**src/rtl/data_ram_arbiter_pkg.sv**
```systemverilog
// Shared encodings for the data_ram arbiter: access lengths, lane positions and sequencer states.
package data_ram_arbiter_pkg;

    localparam logic [1:0] mem_len_byte = 2'd0;
    localparam logic [1:0] mem_len_half = 2'd1;
    localparam logic [1:0] mem_len_word = 2'd2;

    localparam int BYTE_W  = 8;
    localparam int HALF_W  = 16;
    localparam int HALF_HI = 16;

    typedef enum logic [1:0] {
        ARB_IDLE  = 2'd0,
        ARB_ISSUE = 2'd1,
        ARB_RDATA = 2'd2
    } arb_state_e;

endpackage

```
**src/rtl/data_ram_arbiter_lane_extract.sv**
```systemverilog
// Combinational load aligner: picks the byte/half lane from a RAM word and sign- or zero-extends it.
// No latency, no flow control; word accesses pass through with the lane bits ignored.
module data_ram_lane_extract
    import data_ram_arbiter_pkg::*;
#(
    parameter int DATA_W = 32
) (
    input  logic [DATA_W-1:0] i_word,
    input  logic [1:0]        i_len,
    input  logic [1:0]        i_lane,
    input  logic              i_unsigned,
    output logic [DATA_W-1:0] o_data
);

    logic [BYTE_W-1:0] byte_sel;
    logic [HALF_W-1:0] half_sel;
    logic              sign_bit;

    always_comb begin
        case (i_lane)
            2'd0:    byte_sel = i_word[7:0];
            2'd1:    byte_sel = i_word[15:8];
            2'd2:    byte_sel = i_word[23:16];
            default: byte_sel = i_word[31:24];
        endcase
        half_sel = i_lane[1] ? i_word[HALF_HI +: HALF_W] : i_word[HALF_W-1:0];

        sign_bit = 1'b0;
        case (i_len)
            mem_len_byte: begin
                sign_bit = ~i_unsigned & byte_sel[BYTE_W-1];
                o_data   = {{(DATA_W-BYTE_W){sign_bit}}, byte_sel};
            end
            mem_len_half: begin
                sign_bit = ~i_unsigned & half_sel[HALF_W-1];
                o_data   = {{(DATA_W-HALF_W){sign_bit}}, half_sel};
            end
            default: o_data = i_word;
        endcase
    end

endmodule

```
**src/rtl/data_ram_arbiter.sv**
```systemverilog
// Shares data_ram between LSU (port 0) and loader (port 1): gnt at +1, store ack +2, load ack/rdata +3;
// losers stay pending indefinitely. DATA_RAM_ARB_RR_EN selects round-robin ties, else port 0 wins.
module data_ram_arbiter
    import data_ram_arbiter_pkg::*;
#(
    parameter int ADDR_W = 32,
    parameter int DATA_W = 32
) (
    input  logic              i_Clk,
    input  logic              i_reset,
    input  logic              i_m0_req,
    input  logic              i_m0_we,
    input  logic [1:0]        i_m0_len,
    input  logic              i_m0_unsigned,
    input  logic [ADDR_W-1:0] i_m0_addr,
    input  logic [DATA_W-1:0] i_m0_wdata,
    output logic              o_m0_gnt,
    output logic              o_m0_ack,
    output logic [DATA_W-1:0] o_m0_rdata,
    input  logic              i_m1_req,
    input  logic              i_m1_we,
    input  logic [1:0]        i_m1_len,
    input  logic              i_m1_unsigned,
    input  logic [ADDR_W-1:0] i_m1_addr,
    input  logic [DATA_W-1:0] i_m1_wdata,
    output logic              o_m1_gnt,
    output logic              o_m1_ack,
    output logic [DATA_W-1:0] o_m1_rdata,
    output logic              o_ram_we,
    output logic [1:0]        o_ram_len,
    output logic [ADDR_W-1:0] o_ram_w_addr,
    output logic [DATA_W-1:0] o_ram_w_data,
    output logic [ADDR_W-1:0] o_ram_r_addr,
    input  logic [DATA_W-1:0] i_ram_r_data,
    output logic              o_busy
);

    arb_state_e        state_q, state_d;
    logic              port_q, port_d;
    logic              we_q, we_d;
    logic [1:0]        len_q, len_d;
    logic              uns_q, uns_d;
    logic [ADDR_W-1:0] addr_q, addr_d;
    logic [DATA_W-1:0] wdata_q, wdata_d;
    logic [1:0]        ack_q, ack_d;
    logic [DATA_W-1:0] rdata0_q, rdata0_d;
    logic [DATA_W-1:0] rdata1_q, rdata1_d;
    logic [DATA_W-1:0] ext_data;
    logic              any_req;
    logic              pick;
    logic              issue;

    assign any_req = i_m0_req | i_m1_req;

`ifdef DATA_RAM_ARB_RR_EN
    // last_q holds the previous winner; a tie goes to the other port
    logic last_q, last_d;

    assign pick = (i_m0_req & i_m1_req) ? ~last_q : ~i_m0_req;

    always_comb begin
        last_d = last_q;
        if (state_q == ARB_IDLE && any_req)
            last_d = pick;
    end

    always_ff @(posedge i_Clk or posedge i_reset) begin
        if (i_reset) last_q <= 1'b1;
        else         last_q <= last_d;
    end
`else
    assign pick = ~i_m0_req;
`endif

    data_ram_lane_extract #(.DATA_W(DATA_W)) u_extract (
        .i_word     (i_ram_r_data),
        .i_len      (len_q),
        .i_lane     (addr_q[1:0]),
        .i_unsigned (uns_q),
        .o_data     (ext_data)
    );

    always_comb begin
        state_d  = state_q;
        port_d   = port_q;
        we_d     = we_q;
        len_d    = len_q;
        uns_d    = uns_q;
        addr_d   = addr_q;
        wdata_d  = wdata_q;
        ack_d    = 2'b00;
        rdata0_d = rdata0_q;
        rdata1_d = rdata1_q;
        case (state_q)
            ARB_IDLE: begin
                if (any_req) begin
                    port_d  = pick;
                    we_d    = pick ? i_m1_we       : i_m0_we;
                    len_d   = pick ? i_m1_len      : i_m0_len;
                    uns_d   = pick ? i_m1_unsigned : i_m0_unsigned;
                    addr_d  = pick ? i_m1_addr     : i_m0_addr;
                    wdata_d = pick ? i_m1_wdata    : i_m0_wdata;
                    state_d = ARB_ISSUE;
                end
            end
            ARB_ISSUE: begin
                if (we_q) begin
                    ack_d[port_q] = 1'b1;
                    state_d       = ARB_IDLE;
                end else begin
                    state_d = ARB_RDATA;
                end
            end
            ARB_RDATA: begin
                if (port_q) rdata1_d = ext_data;
                else        rdata0_d = ext_data;
                ack_d[port_q] = 1'b1;
                state_d       = ARB_IDLE;
            end
            default: state_d = ARB_IDLE;
        endcase
    end

    always_ff @(posedge i_Clk or posedge i_reset) begin
        if (i_reset) begin
            state_q  <= ARB_IDLE;
            port_q   <= 1'b0;
            we_q     <= 1'b0;
            len_q    <= mem_len_word;
            uns_q    <= 1'b0;
            addr_q   <= '0;
            wdata_q  <= '0;
            ack_q    <= 2'b00;
            rdata0_q <= '0;
            rdata1_q <= '0;
        end else begin
            state_q  <= state_d;
            port_q   <= port_d;
            we_q     <= we_d;
            len_q    <= len_d;
            uns_q    <= uns_d;
            addr_q   <= addr_d;
            wdata_q  <= wdata_d;
            ack_q    <= ack_d;
            rdata0_q <= rdata0_d;
            rdata1_q <= rdata1_d;
        end
    end

    // RAM sees the latched request only during ISSUE; idle values match reset
    assign issue        = (state_q == ARB_ISSUE);
    assign o_ram_we     = issue & we_q;
    assign o_ram_len    = issue ? len_q : mem_len_word;
    assign o_ram_w_addr = issue ? addr_q : '0;
    assign o_ram_r_addr = issue ? addr_q : '0;
    assign o_ram_w_data = issue ? wdata_q : '0;

    assign o_m0_gnt   = issue & ~port_q;
    assign o_m1_gnt   = issue & port_q;
    assign o_m0_ack   = ack_q[0];
    assign o_m1_ack   = ack_q[1];
    assign o_m0_rdata = rdata0_q;
    assign o_m1_rdata = rdata1_q;
    assign o_busy     = (state_q != ARB_IDLE);

endmodule

```
**config.mk**
```make
export PLATFORM = ihp-sg13g2
export DESIGN_NAME = data_ram_arbiter
export DESIGN_NICKNAME = d
export VERILOG_FILES = /design/src/rtl/data_ram_arbiter_pkg.sv /design/src/rtl/data_ram_arbiter_lane_extract.sv /design/src/rtl/data_ram_arbiter.sv
export SDC_FILE = /design/constraint.sdc
export NUM_CORES = 1
export LEC_CHECK = 0
export BUFFER_PORTS_ARGS = -buffer_cell sg13g2_buf_2
export CORE_MARGIN = 24
export CORE_UTILIZATION = 35
export DETAILED_ROUTE_END_ITERATION = 10
export SKIP_LAST_GASP = 1
export SLEW_MARGIN = 20
export SYNTH_ARGS = -nofsm -noshare
export SYNTH_HDL_FRONTEND = slang
export SYNTH_SLANG_ARGS = --single-unit
```
**constraint.sdc**
```tcl
create_clock -name i_Clk -period 3.9 [get_ports i_Clk]
set_clock_uncertainty 0.1 [all_clocks]
set_input_delay 0.585 -clock i_Clk [delete_from_list [all_inputs] [get_ports i_Clk]]
set_output_delay 0.585 -clock i_Clk [all_outputs]
set_load 0.005 [all_outputs]
```
**ihp-sg13g2_excerpts/config.mk**
```make
# From ihp-sg13g2/config.mk (excerpt)
# A value set with ?= is a default, which the design's own settings replace.
export DONT_USE_CELLS += \
sg13g2_lgcp_1 \
sg13g2_sighold \
sg13g2_slgcp_1 \
sg13g2_dfrbp_2
export IO_PLACER_V ?= Metal2
export IO_PLACER_H ?= Metal3
export CORE_MARGIN ?= 17.5
export PLACE_DENSITY ?= 0.65
export MIN_ROUTING_LAYER    ?= Metal2
export MAX_ROUTING_LAYER    ?= Metal5
```
**ihp-sg13g2_excerpts/tech.lef**
```lef
# From ihp-sg13g2/lef/sg13g2_tech.lef (excerpt)
LAYER Metal2
  TYPE ROUTING ;
  DIRECTION VERTICAL ;
  PITCH 0.48 ;
  WIDTH 0.20 ;
END Metal2
LAYER Metal3
  TYPE ROUTING ;
  DIRECTION HORIZONTAL ;
  PITCH 0.42 ;
  WIDTH 0.20 ;
END Metal3
LAYER Metal4
  TYPE ROUTING ;
  DIRECTION VERTICAL ;
  PITCH 0.48 ;
  WIDTH 0.20 ;
END Metal4
LAYER Metal5
  TYPE ROUTING ;
  DIRECTION HORIZONTAL ;
  PITCH 0.42 ;
  WIDTH 0.20 ;
END Metal5
# From ihp-sg13g2/lef/sg13g2_stdcell.lef (excerpt)
SITE CoreSite
  CLASS CORE ;
  SIZE 0.48 BY 3.78 ;
END CoreSite
```
**ihp-sg13g2_excerpts/setRC.tcl**
```tcl
# From ihp-sg13g2/setRC.tcl (excerpt)
# Resistance in kohm and capacitance in pF, per um of wire. Final timing uses extracted values instead.
set_layer_rc -layer Metal2 -resistance 2.53519E-03 -capacitance 1.69121E-04
set_layer_rc -layer Metal3 -resistance 1.54329E-03 -capacitance 1.82832E-04
set_layer_rc -layer Metal4 -resistance 6.31424E-04 -capacitance 1.66454E-04
set_layer_rc -layer Metal5 -resistance 6.84051E-04 -capacitance 8.57431E-05
set_wire_rc -signal -resistance 2.07259E-03 -capacitance 1.73072E-04
set_wire_rc -clock -resistance 2.48603E-03 -capacitance 1.44812E-04
```
**ihp-sg13g2_excerpts/cells.lib**
```liberty
/* Parts of the Liberty data used for synthesis and timing (excerpt, values as in the source).
   Cells: for some kinds of gate, the type with the most total area after synthesis of the first
   run. It also covers part of the worst setup path after synthesis of the first run. Delay tables
   are given for some arcs of that path, cut to the rows and columns near its slews and loads. Of an
   arc's conditions, only those that set its delay on the path are kept. Other cells, attributes and
   tables are omitted. */
/* ihp-sg13g2/lib/sg13g2_stdcell_typ_1p20V_25C.lib */
library (sg13g2_stdcell_typ_1p20V_25C) {
  delay_model : table_lookup;
  capacitive_load_unit (1,pf);
  leakage_power_unit : "1pW";
  time_unit : "1ns";
  voltage_unit : "1V";
  nom_temperature : 25;
  nom_voltage : 1.2;
  operating_conditions (sg13g2_stdcell_typ_1p20V_25C) {
    process : 1;
    temperature : 25;
    voltage : 1.2;
  }
  lu_table_template (TIMING_DELAY_7x7ds1) {
    variable_1 : input_net_transition;
    variable_2 : total_output_net_capacitance;
  }
  cell (sg13g2_a21o_1) {
    area : 12.7008;
    pin (X) {
      direction : "output";
      function : "((A1*A2)+B1)";
      max_capacitance : 0.3;
      timing () {
        related_pin : "A2";
        timing_sense : positive_unate;
        timing_type : combinational;
        when : "!B1";
        cell_rise (TIMING_DELAY_7x7ds1) {
          index_1 ("0.0186, 0.0966");
          index_2 ("0.001, 0.0234");
          values ( \
            "0.0846909, 0.155278", \
            "0.117911, 0.188922" \
          );
        }
      }
    }
    pin (A1) {
      direction : "input";
      capacitance : 0.00271758;
    }
    pin (A2) {
      direction : "input";
      capacitance : 0.00280734;
    }
    pin (B1) {
      direction : "input";
      capacitance : 0.00263163;
    }
  }
  cell (sg13g2_a21oi_1) {
    area : 9.072;
    cell_leakage_power : 114.477;
    pin (Y) {
      direction : "output";
      function : "!((A1*A2)+B1)";
      max_capacitance : 0.3;
    }
    pin (A1) {
      direction : "input";
      capacitance : 0.00301392;
    }
    pin (A2) {
      direction : "input";
      capacitance : 0.00304949;
    }
    pin (B1) {
      direction : "input";
      capacitance : 0.00287829;
    }
  }
  cell (sg13g2_a22oi_1) {
    area : 10.8486;
    pin (Y) {
      direction : "output";
      function : "!((A1*A2)+(B1*B2))";
      max_capacitance : 0.3;
      timing () {
        related_pin : "A1";
        timing_sense : negative_unate;
        timing_type : combinational;
        when : "(A2 * B1)";
        cell_rise (TIMING_DELAY_7x7ds1) {
          index_1 ("0.0186, 0.0966");
          index_2 ("0.001, 0.0234");
          values ( \
            "0.0540753, 0.18555", \
            "0.082028, 0.218856" \
          );
        }
      }
      timing () {
        related_pin : "B1";
        timing_sense : negative_unate;
        timing_type : combinational;
        when : "(A1 * !A2)";
        cell_fall (TIMING_DELAY_7x7ds1) {
          index_1 ("0.0186, 0.0966");
          index_2 ("0.001, 0.0234");
          values ( \
            "0.0392895, 0.132523", \
            "0.0650739, 0.169775" \
          );
        }
      }
    }
    pin (A1) {
      direction : "input";
      capacitance : 0.00310361;
    }
    pin (A2) {
      direction : "input";
      capacitance : 0.00309569;
    }
    pin (B1) {
      direction : "input";
      capacitance : 0.00303787;
    }
    pin (B2) {
      direction : "input";
      capacitance : 0.00301539;
    }
  }
  cell (sg13g2_and2_1) {
    area : 9.072;
    cell_leakage_power : 137.61;
    pin (X) {
      direction : "output";
      function : "(A*B)";
      max_capacitance : 0.3;
    }
    pin (A) {
      direction : "input";
      capacitance : 0.00254256;
    }
    pin (B) {
      direction : "input";
      capacitance : 0.00253612;
    }
  }
  cell (sg13g2_buf_1) {
    area : 7.2576;
    cell_leakage_power : 110.317;
    pin (X) {
      direction : "output";
      function : "A";
      max_capacitance : 0.3;
    }
    pin (A) {
      direction : "input";
      capacitance : 0.00226339;
    }
  }
  cell (sg13g2_buf_16) {
    area : 45.36;
    pin (X) {
      direction : "output";
      function : "A";
      max_capacitance : 4.8;
      timing () {
        related_pin : "A";
        timing_sense : positive_unate;
        timing_type : combinational;
        cell_rise (TIMING_DELAY_7x7ds1) {
          index_1 ("0.0186, 0.0966, 0.174");
          index_2 ("0.001, 0.3744");
          values ( \
            "0.0559696, 0.129942", \
            "0.09361, 0.168776", \
            "0.118026, 0.195208" \
          );
        }
      }
    }
    pin (A) {
      direction : "input";
      capacitance : 0.0170499;
    }
  }
  cell (sg13g2_buf_8) {
    area : 23.5872;
    pin (X) {
      direction : "output";
      function : "A";
      max_capacitance : 2.4;
      timing () {
        related_pin : "A";
        timing_sense : positive_unate;
        timing_type : combinational;
        cell_rise (TIMING_DELAY_7x7ds1) {
          index_1 ("0.0186, 0.0966");
          index_2 ("0.001, 0.1872");
          values ( \
            "0.0558704, 0.128711", \
            "0.0936785, 0.167695" \
          );
        }
      }
    }
    pin (A) {
      direction : "input";
      capacitance : 0.00856578;
    }
  }
  cell (sg13g2_dfrbpq_1) {
    area : 48.9888;
    cell_leakage_power : 510.516;
    pin (Q) {
      direction : "output";
      function : "IQ";
      max_capacitance : 0.3;
    }
    pin (CLK) {
      direction : "input";
      capacitance : 0.00276968;
    }
    pin (D) {
      direction : "input";
      capacitance : 0.00141962;
    }
    pin (RESET_B) {
      direction : "input";
      capacitance : 0.00508666;
    }
    ff (IQ,IQN) {
      clear : "RESET_B'";
      clocked_on : "CLK";
      next_state : "D";
    }
  }
  cell (sg13g2_mux4_1) {
    area : 38.1024;
    pin (X) {
      direction : "output";
      function : "(A0*(!S0*!S1))+(A1*(S0*!S1))+(A2*(!S0*S1))+(A3*(S0*S1))";
      max_capacitance : 0.3;
      timing () {
        related_pin : "A3";
        timing_sense : positive_unate;
        timing_type : combinational;
        cell_fall (TIMING_DELAY_7x7ds1) {
          index_1 ("0.0186, 0.0966");
          index_2 ("0.001, 0.0234");
          values ( \
            "0.171646, 0.252591", \
            "0.202228, 0.283032" \
          );
        }
      }
    }
    pin (A0) {
      direction : "input";
      capacitance : 0.0027824;
    }
    pin (A1) {
      direction : "input";
      capacitance : 0.00275974;
    }
    pin (A2) {
      direction : "input";
      capacitance : 0.00278105;
    }
    pin (A3) {
      direction : "input";
      capacitance : 0.00284281;
    }
    pin (S0) {
      direction : "input";
      capacitance : 0.00824878;
    }
    pin (S1) {
      direction : "input";
      capacitance : 0.00501805;
    }
  }
  cell (sg13g2_nor2b_1) {
    area : 9.072;
    cell_leakage_power : 130.258;
    pin (Y) {
      direction : "output";
      function : "!(A+!B_N)";
      max_capacitance : 0.3;
    }
    pin (A) {
      direction : "input";
      capacitance : 0.00292348;
    }
    pin (B_N) {
      direction : "input";
      capacitance : 0.00226593;
    }
  }
}
```
Word-level counts from Yosys, hierarchy flattened:

Index checks and enable logic that the tools add are counted.

* register bits: 137
* logic and storage cells: 53

* magnitude comparators: 2
* eq/ne operators: 6
* multiplexer cells: 18
* bitwise logic cells: 9
* reductions and logical operators: 8

Operator list (count)
* 32-bit 2-to-1 mux: 4
* 32-bit case mux with 2 select lines: 1
* 8-bit case mux with 3 select lines: 1
* 16-bit 2-to-1 mux: 1
* 2-bit 2-to-1 mux: 5
* 2-bit case mux with 2 select lines: 2
* 2-bit by 1-bit == test with 1-bit output, second input constant: 3
* 2-bit zero test: 3
* 2-bit AND reduction: 3
* 1-bit bitwise AND: 5
* 2-bit == test, second input constant: 2
* 1-bit 2-to-1 mux: 3
* 1-bit NOT: 3
* 1-bit by 2-bit < comparator with 1-bit output, second input constant: 1
* 2-bit != test, second input constant: 1
* 2-bit nonzero test: 1
* 1-bit demux with 1-bit select: 1
* 1-bit greater-or-equal comparator, second input constant: 1
* 1-bit logical AND: 1
* 1-bit bitwise OR: 1

Depth between registers and ports, before layout:

Gate-level depths: netlist of the first run.

* depth after elaboration: 6
* gate-level depth with buffers: 8
* mapped depth without buffers: 4

By module:

From an unflattened synthesis of the first run, not the netlist that was laid out.

* cell total of the unflattened synthesis: 613
* area total of the unflattened synthesis: 13202.7 um^2

By module, submodules not included
* data_ram_arbiter: times used 1, cells each 487, area each 11984.1 um^2, sequential area each 6711.5 um^2
* data_ram_lane_extract: times used 1, cells each 126, area each 1218.6 um^2, sequential area each 0.0 um^2

Least setup slack after synthesis of the first run:

OpenSTA, ideal clock, no wires.

* path type: input to register
* from: input i_ram_r_data[31]
* to: register rdata1_q[17], in the netlist o_m1_rdata[17]
* setup time: 0.128 ns
* data arrival time: 1.206 ns
* required time: 3.672 ns
* slack: 2.466 ns
* stages on the path: 6
* buffers on the path: 2
* cells stage by stage: mux4_1 -> a22oi_1 -> a21o_1 -> buf_8 -> buf_16 -> a22oi_1

* cells in the longest elaborated chain, start to end: 3

Ends and longest elaborated chain
* start: declaration: line data_ram_arbiter.sv:34 `input logic [DATA_W-1:0] i_ram_r_data,`
* 8-bit case mux with 3 select lines or 16-bit 2-to-1 mux (tied branches): line data_ram_arbiter_lane_extract.sv:20, data_ram_arbiter_lane_extract.sv:26
* 1-bit bitwise AND (on tied branches): line data_ram_arbiter_lane_extract.sv:31, data_ram_arbiter_lane_extract.sv:35
* 32-bit case mux with 2 select lines *: line data_ram_arbiter_lane_extract.sv:29 `case (i_len)`
* end signal: assignment: line data_ram_arbiter.sv:146 `rdata1_q <= rdata1_d;`
* end: declaration: line data_ram_arbiter.sv:47 `logic [DATA_W-1:0] rdata1_q, rdata1_d;`

Mark *: on every way between the ends. The rest lies on a longest branch, timed or not.
A chain may end at the register's enable or synchronous reset.

Worst setup path after layout of the first run:

* from: register state_q[0]
* to: output o_ram_w_data[21]

* cells in the longest elaborated chain, start to end: 2

Ends and longest elaborated chain
* start: declaration: line data_ram_arbiter.sv:38 `arb_state_e state_q, state_d;`
* start signal: assignment: line data_ram_arbiter.sv:137 `state_q <= state_d;`
* 2-bit by 1-bit == test with 1-bit output: line data_ram_arbiter.sv:151 `assign issue = (state_q == ARB_ISSUE);`
* 32-bit 2-to-1 mux: line data_ram_arbiter.sv:156 `assign o_ram_w_data = issue ? wdata_q : '0;`
* end: declaration: line data_ram_arbiter.sv:32 `output logic [DATA_W-1:0] o_ram_w_data,`

No other way between the ends.

Cells and area after synthesis of the first run, for the excerpt's cell types:

Instances and area
* dfrbpq_1: count 137, area 6711.5 um^2
* a21oi_1: count 141, area 1279.2 um^2
* nor2b_1: count 75, area 680.4 um^2
* and2_1: count 69, area 626.0 um^2
* buf_1: count 65, area 471.7 um^2
* a22oi_1: count 35, area 379.7 um^2
* buf_16: count 3, area 136.1 um^2
* buf_8: count 2, area 47.2 um^2
* mux4_1: count 1, area 38.1 um^2
* a21o_1: count 2, area 25.4 um^2
* types not in the excerpt (16): count 307, area 2534.7 um^2
* all cells: count 837, area 12929.9 um^2

Worst setup path after synthesis of the first run, arc by arc:

OpenSTA, ideal clock, no wires.

* path type: input to register
* arrival at the input port: 0.5850 ns

Arc by arc
* mux4_1: timing arc A3->X, edge in and out fall->fall, input transition 0.0000 ns, fanout 3, load capacitance 0.0084 pF, arc delay 0.1913 ns
* a22oi_1: timing arc A1->Y, edge in and out fall->rise, input transition 0.0552 ns, fanout 2, load capacitance 0.0056 pF, arc delay 0.0945 ns
* a21o_1: timing arc A2->X, edge in and out rise->rise, input transition 0.0877 ns, fanout 1, load capacitance 0.0087 pF, arc delay 0.1386 ns
* buf_8: timing arc A->X, edge in and out rise->rise, input transition 0.0511 ns, fanout 7, load capacitance 0.0364 pF, arc delay 0.0855 ns
* buf_16: timing arc A->X, edge in and out rise->rise, input transition 0.0328 ns, fanout 10, load capacitance 0.0316 pF, arc delay 0.0689 ns
* a22oi_1: timing arc B1->Y, edge in and out rise->fall, input transition 0.0225 ns, fanout 1, load capacitance 0.0014 pF, arc delay 0.0424 ns

* data arrival time: 1.2061 ns
* required time: 3.6718 ns
* slack: 2.4656 ns

==> results of run 1 <==
critical path, cell delays in order, from the launching register on:
cell	delay, ps
dfrbpq_1	200
nor2b_1	260
buf_1	210
buf_1	200
buf_1	160
buf_1	150
and2_1	120
buf_2	80
final timing paths:
path,end,slack (ps),depth (start not counted)
hold reg to reg,state_q[1],160,1
setup reg to reg,o_m1_rdata[5],2190,8
hold / removal,state_q[1],160,1
setup / recovery,o_ram_w_data[21],1480,7
min in group asynchronous,wdata_q[23],420,2
max in group asynchronous,addr_q[10],2360,6
flip-flops by register name, indices dropped and copies added (netlist names):
name        cells
o_m0_rdata     32
state_q         2
wdata_q        32
uns_q           1
len_q           2
ack_q           2
port_q          1
o_m1_rdata     32
we_q            1
addr_q         32
final cells by class:
| cell class | count | share of cell area, % |
|---|---|---|
| Multi-Input combinational cell | 558 | 29.0 |
| Clock inverter | 9 | 0.282 |
| Clock buffer | 49 | 8.64 |
| Sequential cell | 137 | 38.6 |
| Inverter | 43 | 1.36 |
| Timing Repair Buffer | 445 | 22.1 |
power breakdown:
part           internal, mW  switching [mW]
sequential             2.84           0.253
clock                  1.22           0.523
combinational         0.983            1.16
per-stage QoR:
stage	utilization, %	hold WS (ps)	worst slack [ps]	area (µm²)	std cells
2_1_floorplan	-	138	668	12900	837
4_1_cts	48.0	162	1410	17400	1241
3_3_place_gp	43.7	160	1940	15800	1183
5_1_grt	48.0	175	1250	17400	1241
3_5_place_dp	43.7	155	1810	15800	1183
6_report	48.0	156	1480	17400	1241
per-layer routing:
metal	up-vias	routed length, µm	GRT usage [%]
Metal2	3168	18400	19.2
Metal1	3652	-	-
Metal4	0	334	0.0450
Metal3	63	19900	15.8
Metal5	-	0	0
layout by cell type (no fill, tap or decap):
master,netlist,layout
buf_2,27,340
a21oi_1,141,141
dfrbpq_1,137,137
buf_1,65,105
nor2b_1,75,75
nor2_1,70,70
and2_1,69,69
nand2_1,59,59
o21ai_1,51,51
inv_1,42,51
a22oi_1,35,35
buf_8,2,33
buf_16,3,16
nand2b_1,15,15
nand3_1,14,14
a221oi_1,11,11
nand3b_1,5,5
mux2_1,4,4
nor3_1,3,3
a21o_1,2,2
inv_2,1,1
mux4_1,1,1
nor2b_2,1,1
and3_1,1,1
a21oi_2,1,1
cell usage after synthesis:
cell type	n
dfrbpq_1	137
mux2_1	4
a21oi_2	1
a21oi_1	141
buf_2	27
o21ai_1	51
nand3_1	14
buf_1	65
and2_1	69
and3_1	1
inv_2	1
nand2b_1	15
nor2b_1	75
nor2b_2	1
nand3b_1	5
buf_8	2
nor2_1	70
inv_1	42
buf_4	2
a221oi_1	11
a22oi_1	35
mux4_1	1
nor3_1	3
a21o_1	2
nand2_1	59
buf_16	3
kinds of logic after synthesis:
| group | Yosys count | share of synthesized area [%] |
|---|---|---|
| flops | 137 | 51.9 |
| mux | 5 | 0.856 |
| compound gates | 241 | 18.0 |
| buf+inv | 142 | 9.01 |
| simple gates | 312 | 20.3 |
==> flow_metrics.env, run 1 <==
export IMPL_violations="fanout limit"
export IMPL_drc=0
export IMPL_die_x_um=240
export IMPL_syn_avg_cell_area_um2=15.4
export IMPL_synth_seq_cells=137
export IMPL_synth_top_cell_area_share_pct=51.9
export IMPL_syn2layout_area_growth_pct=34.6
export IMPL_yosysWarningCount=1
export IMPL_dp_hpwl_mm=32.1
export IMPL_gp_congestion=0.623
export IMPL_slew_headroom_pct=85.8
export IMPL_cts_max_level=5
export IMPL_antenna_left=0
export IMPL_drv_fanout=1
export IMPL_crit_path_start="state_q[0]"
export IMPL_fmax_mhz=413
export IMPL_final_seq_area_um2=6710
export IMPL_cts_resized=0
export IMPL_nets=1406
export IMPL_status="finished with violations"
export IMPL_drive_gt1_share_pct=31.6
export IMPL_min_period_over_period_pct=62.0
export IMPL_postCtsHoldBufs=0
export IMPL_peakVddDrop_v=0.00432
export IMPL_port_buffers=339
export IMPL_clkLatencyLatePin_ps=380
export IMPL_clkSinkCount=137
export IMPL_track_usage_pct=8.71
export IMPL_first_global_vias=7411
export IMPL_synth_top_cell_by_area="dfrbpq_1"
export IMPL_layout_min_cycle_time_ps=2420
export IMPL_antenna_found_initial=0
export IMPL_dieArea_um2=57700
export IMPL_multi_input_area_um2=5050
export IMPL_grt_start_max_net_pins=17
export IMPL_dr_pass1_iters=6
export IMPL_worstPathMaxFanout=8
export IMPL_tapCellCount=0
export IMPL_timing_hold_violations_final=0
export IMPL_die_y_um=240
export IMPL_required_ps=3210
export IMPL_wl_per_cell_um=31.1
export IMPL_final_setup_tns_ps=0
export IMPL_critPathCaptureType="output port"
export IMPL_syn_area_um2=12900
export IMPL_vias_per_cell=5.55
export IMPL_critPathArrivalTime_ps=1730
export IMPL_cts_tree="done"
export IMPL_rows=50
export IMPL_syn_nets=1009
export IMPL_rsz0062_at_grt="no"
export IMPL_clk_pin_slew_ps=20
export IMPL_gr_total_overflow=0
export IMPL_p_leak_nw=1290
export IMPL_drt_iter0_markers=447
export IMPL_pin_count=340
export IMPL_routed_wl_mm=38.6
export IMPL_via_count=6883
export IMPL_path_class="flip-flop to output port"
export IMPL_diodes=0
export IMPL_reg2reg_from="addr_q[1]"
export IMPL_clockBufferDepth=3
export IMPL_synth_area_top_cells="dfrbpq_1 (52%), a21oi_1 (9.9%), nor2b_1 (5.3%)"
export IMPL_cts_setup_buffers=0
export IMPL_ys_seq_area_share_pct=51.9
export IMPL_clockRootBuffer="buf_8"
export IMPL_grt_pass1_wl_mm=55.9
export IMPL_coreArea_um2=36300
export IMPL_hold_path_class="flip-flop to flip-flop"
export IMPL_tightestPinTransition_ps=355
export IMPL_cp_start_kind="flip-flop"
export IMPL_fill_cells=2225
export IMPL_syn_inst=837
export IMPL_synth_cell_types=26
export IMPL_initial_utilization_pct=35.6
export IMPL_max_cap_viol_count=0
export IMPL_p_per_area_nw_per_um2=401
export IMPL_cts_buffers=49
export IMPL_hold_path_startpoint="we_q"
export IMPL_slew_violations=0
export IMPL_power_mw=6.98
export IMPL_setup_viol_count_final=0
(Power assumes the default switching activity.)
==> run 2, diff against run 1 <==
Settings changed: ABC_AREA set to 1.
Clock period 3.9 ns to 2 ns, I/O delays scaled along.
==> run 2 against run 1 <==
Compared with the run above:
- the flow still finishes with violations (fanout limit)
- combinational power increased by 110%
- clock power increased by 93%
- core utilization increased by 1.2 points
- non-clock buffer count increased by 9
- via count increased by 7.5%
- die area increased by 2.4%
- global-route usage increased by 0.086 points
- cell count increased by 12%
- sequential share of layout area decreased by 1.5 points
- area after synthesis increased by 3.1%
- critical path depth decreased by 1
==> flow_metrics.env, run 2 <==
export IMPL_wl_metal2_mm=19.1
export IMPL_syn_inst=965
export IMPL_dp_hpwl_mm=33.9
export IMPL_path_class="flip-flop to output port"
export IMPL_routed_wl_mm=40.3
export IMPL_p_leak_nw=1280
export IMPL_wl_metal4_um=667
export IMPL_path_buf_inv=4
export IMPL_min_period_over_period_pct=88.0
export IMPL_first_global_vias=7870
export IMPL_synth_area_top_cells="dfrbpq_1 (50%), nand2_1 (17%), o21ai_1 (10%)"
export IMPL_clk_pin_slew_ps=30
export IMPL_dr_wl_metal3_mm=20.5
export IMPL_cp_start_kind="flip-flop"
export IMPL_pin_count=340
export IMPL_rows=50
export IMPL_vias_per_cell=5.34
export IMPL_status="finished with violations"
export IMPL_track_usage_pct=8.80
export IMPL_crit_family="buffers and inverters"
export IMPL_gr_total_overflow=0
export IMPL_critPathArrivalTime_ps=1360
export IMPL_fill_cells=2251
export IMPL_drt_iter0_markers=372
export IMPL_grt_pass1_wl_mm=57.5
export IMPL_syn_avg_cell_area_um2=13.8
export IMPL_rsz0062_at_grt="no"
export IMPL_clockBufferDepth=3
export IMPL_drv_fanout=1
export IMPL_ys_flop_type="dfrbpq_1"
export IMPL_synth_top_cell_area_share_pct=50.4
export IMPL_peakVddDrop_v=0.0253
export IMPL_synth_seq_cells=137
export IMPL_dr_pass1_iters=4
export IMPL_antenna_left=0
export IMPL_drc=0
export IMPL_cts_resized=0
export IMPL_drive_gt1_share_pct=29.4
export IMPL_antenna_found_initial=0
export IMPL_violations="fanout limit"
export IMPL_tapCellCount=0
export IMPL_tightestPinTransition_ps=276
export IMPL_max_cap_viol_count=0
export IMPL_clkLatencyLatePin_ps=360
export IMPL_port_buffers=339
export IMPL_crit_top_cell="buf_2"
export IMPL_cpMaxStageDelayCell="buf_2"
export IMPL_ys_seq_area_share_pct=50.4
export IMPL_clockRootBuffer="buf_8"
export IMPL_grt_start_max_net_pins=17
export IMPL_worstPathMaxFanout=8
export IMPL_via_count=7396
export IMPL_initial_utilization_pct=36.2
export IMPL_critPathCaptureType="output port"
export IMPL_fmax_mhz=568
export IMPL_required_ps=1600
export IMPL_p_per_area_nw_per_um2=762
export IMPL_yosysWarningCount=1
export IMPL_cts_tree="done"
export IMPL_postCtsHoldBufs=0
export IMPL_dieArea_um2=59100
export IMPL_clkSinkCount=137
export IMPL_final_cell_mix="buf_2 (345), nand2_1 (309), o21ai_1 (150)"
export IMPL_slew_headroom_pct=89.0
export IMPL_synth_cell_types=21
export IMPL_die_x_um=243
export IMPL_cts_setup_buffers=0
export IMPL_wl_per_cell_um=29.1
export IMPL_cpPeakStageDelay_ps=180
export IMPL_path_cells="inv_1, nand2_1, buf_2, buf_1, nor2_1, buf_2"
export IMPL_coreArea_um2=36800
export IMPL_die_y_um=243
export IMPL_hold_ws_ps=58.8
export IMPL_cts_max_level=5
export IMPL_syn2layout_area_growth_pct=35.9
export IMPL_placedCellCount=1327
export IMPL_setup_viol_count_final=0
export IMPL_synthTopCellsByCount="nand2_1 (309), o21ai_1 (150), dfrbpq_1 (137), buf_1 (77), inv_1 (68)"
export IMPL_synth_most_common_cell="nand2_1"
export IMPL_cts_buffers=49
export IMPL_final_setup_tns_ps=0
export IMPL_gp_congestion=0.624
export IMPL_timing_hold_violations_final=0
export IMPL_syn_nets=1137
export IMPL_diodes=0
export IMPL_hold_path_class="input pin to flip-flop"
export IMPL_nets=1550
export IMPL_syn_area_um2=13300
export IMPL_synth_top_cell_by_area="dfrbpq_1"
export IMPL_final_common_cell="buf_2"
export IMPL_fin_cells=1385
export IMPL_layout_min_cycle_time_ps=1760
export IMPL_slew_violations=0
[run 2: kinds of logic after synthesis]
logic type / synth area share (%)
AO/OA/AOI/OAI: 11.0
AND/OR/NAND/NOR: 28.7
flip-flops: 50.4
XOR/XNOR: 0.109
buffers and inverters: 8.71
multiplexers: 1.09
[run 2: worst paths after layout]
kind                          startpoint               end  slack, ps  cells after the start
setup / recovery              state_q[1]  o_ram_r_addr[21]        240                      6
hold / removal             i_m0_addr[16]        addr_q[16]         60                      3
setup reg to reg               addr_q[1]    o_m0_rdata[30]        480                     11
hold reg to reg              wdata_q[10]       wdata_q[10]        180                      2
max in group asynchronous        i_reset        addr_q[10]       1080                      5
min in group asynchronous        i_reset       wdata_q[29]        330                      3
[run 2: layer usage]
layer,global-route usage [%],part of all wire [%]
Metal2,19.4,47
Metal3,16.1,51
Metal4,0,1.7
Metal5,0,0
[run 2: tightest hold or removal path: stages]
cell     delay [ps]
buf_2            60
o21ai_1          80
o21ai_1          50
[run 2: cell type report]
class | count | area, µm² | area share [%]
timing repair buffer | 454 | 3990 | 22.0
multi-input combinational | 664 | 5450 | 30.1
sequential | 137 | 6710 | 37.1
clock inverter | 9 | 49.0 | 0.271
inverter | 72 | 405 | 2.23
clock buffer | 49 | 1500 | 8.31
[run 2: metrics by stage]
stage	power, mW	cell area (µm²)	setup slack, ps	util (%)
6_report	13.8	18100	240	49.2
5_1_grt	14.6	18100	106	49.2
4_1_cts	13.9	18100	180	49.2
3_5_place_dp	10.5	16600	522	45.0
3_3_place_gp	10.4	16600	590	45.0
2_1_floorplan	8.35	13300	196	-
[run 2: power by group]
group          internal (mW)  total (mW)  switching, mW
clock network           2.38        3.38          0.999
logic                   1.88        4.39           2.51
registers               5.56        6.03          0.470
total                   9.82        13.8           3.98
